===== src/rtl/jt7759_romrd.sv =====
// jt7759_romrd: two-line, 4-byte-per-line read cache between the ADPCM
// controller's byte ROM port and a 32-bit req/ack word memory, with an
// optional next-word prefetch after every demand fill.
module jt7759_romrd #(
   parameter int unsigned PREFETCH = 1
) (
   input  logic                 clk,
   input  logic                 rst_n,
   input  logic                 flush,
   input  logic                 rom_cs,
   input  logic [16:0]          rom_addr,
   output logic [7:0]           rom_data,
   output logic                 rom_ok,
   output logic                 mem_req,
   output logic [14:0]          mem_addr,
   input  logic [31:0]          mem_data,
   input  logic                 mem_ack
);

   localparam int unsigned AW = 17;
   localparam int unsigned TW = 15;
   localparam int unsigned DW = 32;
   localparam int unsigned BW = 8;
   localparam int unsigned NL = 2;
   localparam logic        PF_EN = (PREFETCH != 0);

   typedef enum logic [1:0] {
      IDLE     = 2'd0,
      FETCH    = 2'd1,
      PREF_CHK = 2'd2,
      PREF     = 2'd3
   } state_t;

   state_t                 state_q, state_d;
   logic                   mem_req_q, mem_req_d;
   logic [TW-1:0]          mem_addr_q, mem_addr_d;
   logic                   vic_q, vic_d;
   logic                   mru_q, mru_d;
   logic                   flushed_q, flushed_d;
   logic [NL-1:0]          valid_q, valid_d;
   logic [NL-1:0][TW-1:0]  tag_q, tag_d;
   logic [NL-1:0][DW-1:0]  data_q, data_d;
   logic [BW-1:0]          rom_data_q, rom_data_d;
   logic                   rom_ok_q, rom_ok_d;

   logic [TW-1:0]          req_tag;
   logic                   hit0, hit1, hit, hit_line;
   logic [DW-1:0]          hit_word;
   logic [BW-1:0]          hit_byte;
   logic [TW-1:0]          ptag;
   logic                   pref_hit;
   logic                   ack_ok;
   logic                   fill_valid;

   // Lookup of the requested byte in both lines
   always_comb begin
      req_tag  = rom_addr[AW-1:2];
      hit0     = rom_cs & valid_q[0] & (tag_q[0] == req_tag);
      hit1     = rom_cs & valid_q[1] & (tag_q[1] == req_tag);
      hit      = hit0 | hit1;
      hit_line = ~hit0;
      hit_word = data_q[hit_line];
      hit_byte = BW'(hit_word >> {rom_addr[1:0], 3'b000});
   end

   // Prefetch candidate and handshake qualification
   always_comb begin
      ptag       = mem_addr_q + TW'(1);
      pref_hit   = (valid_q[0] & (tag_q[0] == ptag)) |
                   (valid_q[1] & (tag_q[1] == ptag));
      ack_ok     = mem_ack & mem_req_q;
      // A word whose fetch overlapped a flush must not be trusted
      fill_valid = ~(flush | flushed_q);
   end

   // Next-state, line updates and registered outputs
   always_comb begin
      state_d    = state_q;
      mem_req_d  = mem_req_q;
      mem_addr_d = mem_addr_q;
      vic_d      = vic_q;
      mru_d      = mru_q;
      flushed_d  = flushed_q | flush;
      valid_d    = valid_q;
      tag_d      = tag_q;
      data_d     = data_q;
      rom_data_d = rom_data_q;
      rom_ok_d   = hit & ~flush;

      if (hit) begin
         rom_data_d = hit_byte;
         mru_d      = hit_line;
      end

      if (flush) begin
         valid_d = '0;
      end

      case (state_q)
         IDLE: begin
            flushed_d = 1'b0;
            if (rom_cs && !hit && !flush) begin
               state_d    = FETCH;
               mem_addr_d = req_tag;
               mem_req_d  = 1'b1;
               vic_d      = ~mru_q;
            end
         end

         FETCH: begin
            if (ack_ok) begin
               tag_d[vic_q]   = mem_addr_q;
               data_d[vic_q]  = mem_data;
               valid_d[vic_q] = fill_valid;
               mru_d          = vic_q;
               mem_req_d      = 1'b0;
               state_d        = PF_EN ? PREF_CHK : IDLE;
            end
         end

         PREF_CHK: begin
            // Skip the prefetch if the next word is already cached or a flush is pending
            if (pref_hit || flushed_q || flush) begin
               state_d = IDLE;
            end else begin
               state_d    = PREF;
               mem_addr_d = ptag;
               mem_req_d  = 1'b1;
               vic_d      = ~vic_q;
            end
         end

         PREF: begin
            if (ack_ok) begin
               tag_d[vic_q]   = mem_addr_q;
               data_d[vic_q]  = mem_data;
               valid_d[vic_q] = fill_valid;
               mem_req_d      = 1'b0;
               state_d        = IDLE;
            end
         end

         default: begin
            state_d   = IDLE;
            mem_req_d = 1'b0;
         end
      endcase
   end

   // State and storage registers with synchronous active-low reset
   always_ff @(posedge clk) begin
      if (!rst_n) begin
         state_q    <= IDLE;
         mem_req_q  <= 1'b0;
         mem_addr_q <= '0;
         vic_q      <= 1'b0;
         mru_q      <= 1'b0;
         flushed_q  <= 1'b0;
         valid_q    <= '0;
         tag_q      <= '0;
         data_q     <= '0;
         rom_data_q <= '0;
         rom_ok_q   <= 1'b0;
      end else begin
         state_q    <= state_d;
         mem_req_q  <= mem_req_d;
         mem_addr_q <= mem_addr_d;
         vic_q      <= vic_d;
         mru_q      <= mru_d;
         flushed_q  <= flushed_d;
         valid_q    <= valid_d;
         tag_q      <= tag_d;
         data_q     <= data_d;
         rom_data_q <= rom_data_d;
         rom_ok_q   <= rom_ok_d;
      end
   end

   assign rom_data = rom_data_q;
   assign rom_ok   = rom_ok_q;
   assign mem_req  = mem_req_q;
   assign mem_addr = mem_addr_q;

endmodule

===== config.mk =====
export PLATFORM = ihp-sg13g2
export DESIGN_NAME = jt7759_romrd
export DESIGN_NICKNAME = d
export VERILOG_FILES = /design/src/rtl/jt7759_romrd.sv
export SDC_FILE = /design/constraint.sdc
export NUM_CORES = 1
export LEC_CHECK = 0
export BUFFER_PORTS_ARGS = -buffer_cell sg13g2_buf_2
export CORE_ASPECT_RATIO = 0.75
export CORE_UTILIZATION = 60
export DETAILED_ROUTE_END_ITERATION = 6
export PLACE_DENSITY_LB_ADDON = 0.2
export SYNTH_ARGS = -nofsm -noshare
export SYNTH_HDL_FRONTEND = slang
export SYNTH_SLANG_ARGS = --single-unit
export TNS_END_PERCENT = 1

===== constraint.sdc =====
create_clock -name clk -period 2.15 [get_ports clk]
set_input_delay 0.43 -clock clk [delete_from_list [all_inputs] [get_ports clk]]
set_output_delay 0.43 -clock clk [all_outputs]
set_load 0.1 [all_outputs]

==> results of run 1 <==
[cell usage after synthesis (all sizes together)]
cell and n:
dfrbpq 126, o21ai 111, buf 95, a21oi 94, nand2 94, and2 48
nor2 47, mux2 46, xnor2 31, nand2b 28, inv 25, a22oi 24
nand4 24, nor3 24, nand3 22, xor2 20, nor4 16, nor2b 13
mux4 8, and4 6, nand3b 5, or4 4, a21o 3, a221oi 3
or2 3, or3 2, tiehi 1
[metrics by stage]
stage	util	area [um2]	std cells	total power, mW	setup slack, ps
floorplan	-	15100	1048	3.52	5.40
global placement	0.701	16000	1151	3.65	167
detailed placement	0.701	16000	1151	3.65	127
CTS	0.769	17500	1205	6.77	181
global route	0.769	17500	1205	6.95	14.2
finish	0.769	17500	1205	6.77	82.5
[layer usage]
metal,wire length [um],vias up,GRT usage,part of all wire
Metal3,16000,301,0.217,0.48
Metal2,15400,3388,0.279,0.47
Metal5,137,-,0,0.0041
Metal1,-,3735,-,-
Metal4,1500,16,0.00198,0.045
[state kept, by name, summed over array words and instances, names as in the netlist, 2 cells and up]
signal and flops:
rom_data 8, mem_addr 15, data_q 64, valid_q 2
state_q 2, tag_q 30
[power by group]
group	total, mW	switching (mW)	internal (mW)
Combinational	0.409	0.279	0.129
Clock	3.13	0.908	2.22
Sequential	3.24	0.0209	3.21
[final timing paths]
kind | start | endpoint | cells after the start
max | mem_addr[10] | mem_addr[13] | 11
min | mem_data[2] | data_q[2] | 3
max reg2reg | mem_addr[10] | mem_addr[13] | 11
min reg2reg | data_q[6] | data_q[6] | 2
[kinds of logic (layout without fill, tap and decap cells)]
kind of cell,count (synthesis),count (layout),share of synthesized area
AO/OA/AOI/OAI,235,235,0.155
other,1,126,0.000511
XOR/XNOR,51,51,0.0521
AND/OR/NAND/NOR,336,336,0.210
flip-flops,126,126,0.435
buffers and inverters,120,277,0.0669
multiplexers,54,54,0.0802
[worst max-delay path: stages (launching register included)]
cell      delay (ps)
dfrbpq_1         240
nand3_1          260
nor4_2           190
buf_1            180
nand2_2          100
xnor2_1          100
and4_1           200
a22oi_1           90
a21oi_2          180
buf_1            160
mux2_1           190
nand2b_2          40
[area by class of cell]
cell class | count | area [um2] | area share
clock inverters | 2 | 10.9 | 0.000622
clock buffers | 52 | 1530 | 0.0872
multi-input cells | 676 | 7070 | 0.404
inverters | 25 | 136 | 0.00778
repair buffers | 198 | 1650 | 0.0942
tie cells | 126 | 914 | 0.0523
flip-flops and latches | 126 | 6190 | 0.354
==> run metrics, run 1 <==
relative max-transition margin=0.847; max-fanout violation count=1; vias in the first global route=roughly 7500; Pins Over Slew Limit=0; Hold/Removal Path Class=in -> reg; Yosys top cell area share=0.435; Longest Clk Path Bufs=3; WL/cell=27.4 um; Routed Antenna Nets=0; CTS tree=done; CP endpoint kind=flip-flop; clock latency reported for the late side of the worst-skew pair=370 ps; Clock Pin Slew Worst Setup and Hold Paths=20 ps; CTS Root Cell=buf_8; nature of the critical path startpoint=flip-flop; Worst EP arrival=roughly 2300 ps; distinct cell type count after synthesis=35; Overall Global Routing Usage=0.123; failing checks=fanout limit; drt via density=6.17; commonest non-fill, non-tap cells in the layout=tiehi (126), dfrbpq_1 (118), o21ai_1 (111); top post-synthesis cells by area=dfrbpq_1 (43%), o21ai_1 (7.1%), a21oi_1 (5.9%); initial antenna violation count=0; RSZ-0062 raised after global routing=false; Post-CTS Setup Inserts=0; Ys Warns=1; effective utilization at floorplan=0.624; Site Rows=34; number of max-cap violations=0; Fmax=0.484 GHz; # Taps=0; first-pass GRT wire length=a little over 50 mm; commonest non-fill, non-tap cell in the layout=tiehi; endpoints failing setup=0; Post-CTS Hold Buffers=0; synthesis-to-finish area growth=23.2%; FILL cells=around 1000; outcome=finished with violations; 1st-iter DRT viols=between 600 and 700; DRT Wirelength=33.1 mm; period utilisation layout=0.962; Vias=between 7000 and 8000; syn avg cell area=15.4 um2; Post-DP HPWL=between 20 and 30 mm; I/O pins=79; PD cells=a little under 400 mW/mm2; Mapped Area=about 0.014 mm2; GP Congestion=~0.55; largest net degree at the start of global routing=17; Die Wd=around 210 um; Inserted Diodes=0; H-tree levels=5; clk_skew=approximately 5.5 ps; gate count of the mapped netlist=923; DIE AREA=roughly 0.036 mm2; LEAKAGE=between 400 and 500 nW; worst-path maximum fanout=5; Sum Neg Setup Slack=0 ps; DRC=0; IR drop worst, VDD=around 11000 uV; Worst Tran Pin Value=roughly 380 ps; clk sinks=roughly 130; Worst Path Required=2390 ps; Die Y=168 um; global route overflow=0; Port Buf Inserts=78; Post-CTS Resized=0; Synth Register Bits=126; share of cells above drive strength 1=0.131; drt first pass iters=5; Seq/Total Area, Yosys=0.435; post-synth top area cell=dfrbpq_1; WHS=about 250 ps; final layout net count=1256; CTS buffer count=49; Core ar.=approximately 0.023 mm2; min Tclk post-route=a little over 2000 ps; Crit Path Class=reg -> reg; endpoints failing hold=0; R2R setup slack=~83 ps
(Power assumes the default switching activity.)
==> run 2: changes to the inputs <==
--- a/config.mk
+++ b/config.mk
@@ -6,8 +6,8 @@
 export NUM_CORES = 1
 export LEC_CHECK = 0
 export BUFFER_PORTS_ARGS = -buffer_cell sg13g2_buf_2
-export CORE_ASPECT_RATIO = 0.75
-export CORE_UTILIZATION = 60
+export CORE_ASPECT_RATIO = 0.9
+export CORE_UTILIZATION = 55
 export DETAILED_ROUTE_END_ITERATION = 6
 export PLACE_DENSITY_LB_ADDON = 0.2
 export SYNTH_ARGS = -nofsm -noshare
==> run metrics, run 2 (synthesis gave the netlist of run 1 again) <==
outcome=finished with violations; failing checks=fanout limit; vias in the first global route=roughly 7600; max-fanout violation count=1; clk sinks=roughly 130; worst r2r src=mem_addr[0]; RSZ-0062 raised after global routing=true; 1st-iter DRT viols=between 500 and 600; nature of the critical path startpoint=flip-flop; endpoints failing hold=0; WL/cell=between 20 and 30 um; Die Wd=between 200 and 250 um; IR drop worst, VDD=7870 uV; CP Cell Sequence=nand4_1 > buf_2 > buf_1 > nor3_2 > nand3_1 > a22oi_1 > and4_1 > a22oi_1 > buf_1 > nand2_2 > buf_2 > nand3_1 > a21oi_1; H-tree levels=5; slowest library cell on the worst path=dfrbpq_1; Pins Over Slew Limit=0; clock latency reported for the late side of the worst-skew pair=roughly 370 ps; Routed Antenna Nets=0; share of cells above drive strength 1=0.127; Largest Register=data_q; Crit. Startpoint=mem_addr[0]; combinational power share=0.059; first-pass GRT wire length=50.1 mm; worst-path maximum fanout=7; clk_skew=~13 ps; PD cells=389 mW/mm2; Overall Global Routing Usage=0.111; CTS buffer count=49; Worst EP arrival=about 2300 ps; max FFs per register=64; initial antenna violation count=0; Buf/Inv on CP=4; Worst Tran Pin Value=around 370 ps; Post-CTS Hold Buffers=0; hold_sp=mem_data[23]; Die Y=between 150 and 200 um; Longest Clk Path Bufs=3; I/O pins=79; effective utilization at floorplan=0.570; Clock power frac=0.462; DRC=0; min Tclk post-route=2050 ps; Hold/Removal Path Class=in -> reg; Site Rows=39; commonest non-fill, non-tap cells in the layout=tiehi (126), dfrbpq_1 (118), o21ai_1 (111); LEAKAGE=560 nW; Seq pwr share=0.479; CP peak stage delay=240 ps; CTS Root Cell=buf_8; Post-CTS Setup Inserts=0; synthesis-to-finish area growth=22.4%; Vias=7294; final layout net count=between 1000 and 1500; period utilisation layout=0.951; CP endpoint kind=flip-flop; Core ar.=0.0249 mm2; # Taps=0; NetSw=approximately 1.2 mW; Final Cell Area=~0.017 mm2; Worst Path Required=~2400 ps; sw frac=0.178; largest net degree at the start of global routing=17; global route overflow=0; commonest non-fill, non-tap cell in the layout=tiehi; Inserted Diodes=0; Crit Path Class=reg -> reg; drt first pass iters=5; CTS tree=done; number of max-cap violations=0; DIE AREA=around 0.038 mm2; drt via density=between 6 and 7; critical path's top delay family=simple AND/OR/NAND/NOR gates; Port Buf Inserts=78; Fmax=between 0.4 and 0.5 GHz; GP Congestion=0.527; Clock Pin Slew Worst Setup and Hold Paths=30 ps; Area after DPL=roughly 0.016 mm2; Pint=~5.6 mW; relative max-transition margin=0.853; DRT Wirelength=between 30 and 40 mm; Post-DP HPWL=24.7 mm; endpoints failing setup=0; Util after Layout=0.698
run 2: cell count changes in the layout (fill, tap and decap cells not counted):
cell	delta
buf_1	-2
buf_8	-2
buf_2	-2
buf_4	-2
run 2: final cells by class:
class | instances | area [um2]
Clock buffer | 51 | 1520
Clock inverter | 2 | 10.9
Fill cell | 1257 | 7520
Inverter | 25 | 136
Multi-Input combinational cell | 676 | 7070
Sequential cell | 126 | 6190
Tie cell | 126 | 914
Timing Repair Buffer | 191 | 1550
run 2: power by group through the flow:
stage                     clock [mW]  sequential, mW  combinational, mW
after floorplan                    0            3.30              0.218
after global placement             0            3.26              0.384
after detailed placement           0            3.26              0.385
after CTS                       3.14            3.24              0.388
after global routing            3.27            3.24              0.430
final                           3.12            3.24              0.396
run 2: repair_timing:
action / 4_1_cts / 5_1_grt
gates resized for setup: 0 / 2
setup endpoints to repair: 0 / 3
hold endpoints to repair: 0 / 0
run 2: routing by layer:
metal / wire length (um) / global-route usage
Metal5: 48 / 0
Metal2: 14700 / 0.245
Metal4: 1090 / 0.000915
Metal3: 15800 / 0.202
run 2: tightest hold or removal path, cell delays in order:
cell	delay [ps]
buf_2	60
nand2_1	30
a21oi_1	50
run 2: worst paths after layout:
kind	depth (start not counted)	end	slack, ps
worst min-delay path	3	data_q[23]	240
worst max register to register	13	vic_q	100
worst max-delay path	13	vic_q	100
worst min register to register	2	data_q[11]	310
run 2: through the flow:
stage	hold slack (ps)	setup slack (ps)	TNS (ps)	instances	total power, mW
2_1_floorplan	285	5.40	0	1048	3.52
4_1_cts	210	145	0	1197	6.76
6_report	236	105	0	1197	6.76
3_3_place_gp	295	114	0	1144	3.64
3_5_place_dp	299	116	0	1144	3.65
5_1_grt	197	-2.10	-2.10	1197	6.93
==> run 3: changes to the inputs <==
--- a/config.mk
+++ b/config.mk
@@ -9,7 +9,7 @@
 export CORE_ASPECT_RATIO = 0.9
 export CORE_UTILIZATION = 55
 export DETAILED_ROUTE_END_ITERATION = 6
-export PLACE_DENSITY_LB_ADDON = 0.2
+export PLACE_DENSITY = 0.8
 export SYNTH_ARGS = -nofsm -noshare
 export SYNTH_HDL_FRONTEND = slang
 export SYNTH_SLANG_ARGS = --single-unit
==> run metrics, run 3 (synthesis gave the netlist of run 1 again) <==
outcome=finished with violations; failing checks=fanout limit; IR drop worst, VDD=between 10000 and 15000 uV; Fmax=between 0.4 and 0.5 GHz; clock latency reported for the late side of the worst-skew pair=between 300 and 400 ps; number of max-cap violations=0; WL/cell=around 28 um; clk_skew=between 6 and 7 ps; Hold Path Depth=3; R2R depth=13; worst-path maximum fanout=8; Metal3 global-route usage=0.197; I/O pins=just under 80; Crit Path Class=reg -> reg; CTS Root Cell=buf_8; H-tree levels=5; Die Y=~190 um; Worst Tran Pin Value=roughly 350 ps; Post-DP HPWL=about 25 mm; Post-CTS Hold Buffers=0; Overall Global Routing Usage=0.116; NetSw=between 1 and 1.5 mW; Worst EP arrival=~2300 ps; sw frac=0.179; Clock Pin Slew Worst Setup and Hold Paths=about 20 ps; PD cells=just under 400 mW/mm2; drt first pass iters=5; Largest Register=data_q; max-fanout violation count=1; combinational power share=0.060; GP Congestion=between 0.5 and 0.6; Inserted Diodes=0; final layout net count=roughly 1200; Metal4 Track Usage GR=0.00217; CP peak stage delay=roughly 220 ps; drt via density=6.26; commonest non-fill, non-tap cells in the layout=tiehi (126), dfrbpq_1 (118), o21ai_1 (111); post-placement cell count=roughly 1100; share of cells above drive strength 1=0.128; Port Buf Inserts=between 70 and 80; Layout Cells excl Fill=~1200; endpoints failing setup=0; most used cell, CP=buf_2; LEAKAGE=573 nW; DRC=0; max FFs per register=64; 1st-iter DRT viols=570; nature of the critical path startpoint=flip-flop; final worst slack=about 63 ps; period utilisation layout=0.971; initial antenna violation count=0; slowest library cell on the worst path=dfrbpq_2; WHS=243 ps; pre-CTS setup slack=around 170 ps; Longest Clk Path Bufs=3; Seq pwr share=0.478; GR Util Metal2=0.271; synthesis-to-finish area growth=22.5%; commonest non-fill, non-tap cell in the layout=tiehi; Hold/Removal Path Class=in -> reg; Worst Path Required=2390 ps; # Taps=0; effective utilization at floorplan=0.570; endpoints failing hold=0; Vias=between 7000 and 8000; global route overflow=0; Pint=~5.6 mW; min Tclk post-route=roughly 2100 ps; relative max-transition margin=0.861; Clock power frac=0.462; Site Rows=39; Pins Over Slew Limit=0; Routed Antenna Nets=0; Core ar.=approximately 0.025 mm2; Post-CTS Resized=0; largest net degree at the start of global routing=17; DRT Wirelength=approximately 33 mm; CTS buffer count=49; CP Cell Sequence=nand4_1 > buf_2 > buf_2 > nor4_1 > o21ai_1 > a22oi_1 > and4_1 > a22oi_1 > a21oi_2 > buf_2 > buf_4 > nor3_1 > nand3b_1; CTS tree=done; DIE AREA=between 0.03 and 0.04 mm2; total power=6.77 mW; CP endpoint kind=flip-flop; clk sinks=126; most crowded layer after global routing=Metal2; first-pass GRT wire length=slightly above 50 mm; vias in the first global route=~7700; Die Wd=just over 200 um
-- run 3: cell types whose count changed in the layout (fill, tap and decap cells not counted) --
cell / delta
buf_2: -2
buf_4: +3
buf_1: -2
-- run 3: final cells by class --
class                           instances  area, um2
Fill cell                            1182       7510
Multi-Input combinational cell        676       7070
Sequential cell                       126       6190
Timing Repair Buffer                  189       1550
Clock buffer                           52       1530
Tie cell                              126        914
Inverter                               25        136
Clock inverter                          2       10.9
-- run 3: path summary, 6_finish.rpt --
check	startpoint	endpoint	slack, ps
setup / recovery	mem_addr[2]	mem_addr[2]	60
hold reg to reg	data_q[11]	data_q[11]	300
hold / removal	mem_data[16]	data_q[16]	240
setup reg to reg	mem_addr[2]	mem_addr[2]	60
-- run 3: metrics by stage --
step,area (um2),TNS (ps),util
floorplan,15100,0,-
global placement,15900,0,0.637
detailed placement,15900,0,0.637
CTS,17400,0,0.698
global route,17400,-4.80,0.698
finish,17400,0,0.698
-- run 3: power groups by stage --
stage | Combinational, mW | Sequential (mW) | Clock (mW)
6_report | 0.405 | 3.24 | 3.13
5_1_grt | 0.437 | 3.24 | 3.26
3_3_place_gp | 0.386 | 3.26 | 0
2_1_floorplan | 0.218 | 3.30 | 0
4_1_cts | 0.393 | 3.24 | 3.13
3_5_place_dp | 0.389 | 3.26 | 0
-- run 3: metal layers --
metal / vias to the layer above / wire length (um)
Metal5: - / 348
Metal4: 29 / 1700
Metal3: 321 / 15500
Metal2: 3427 / 15500
Metal1: 3711 / -
-- run 3: repair_timing --
action	4_1_cts	5_1_grt
setup buffers	0	1
setup endpoints to repair	0	2
hold endpoints to repair	0	0
-- run 3: worst max-delay path, delay by kind of cell (launching register included) --
kind                   cells  cell delay (ps)
AND/OR/NAND/NOR            5              720
buffers and inverters      4              570
AO/OA/AOI/OAI              4              470
flip-flops                 1              220
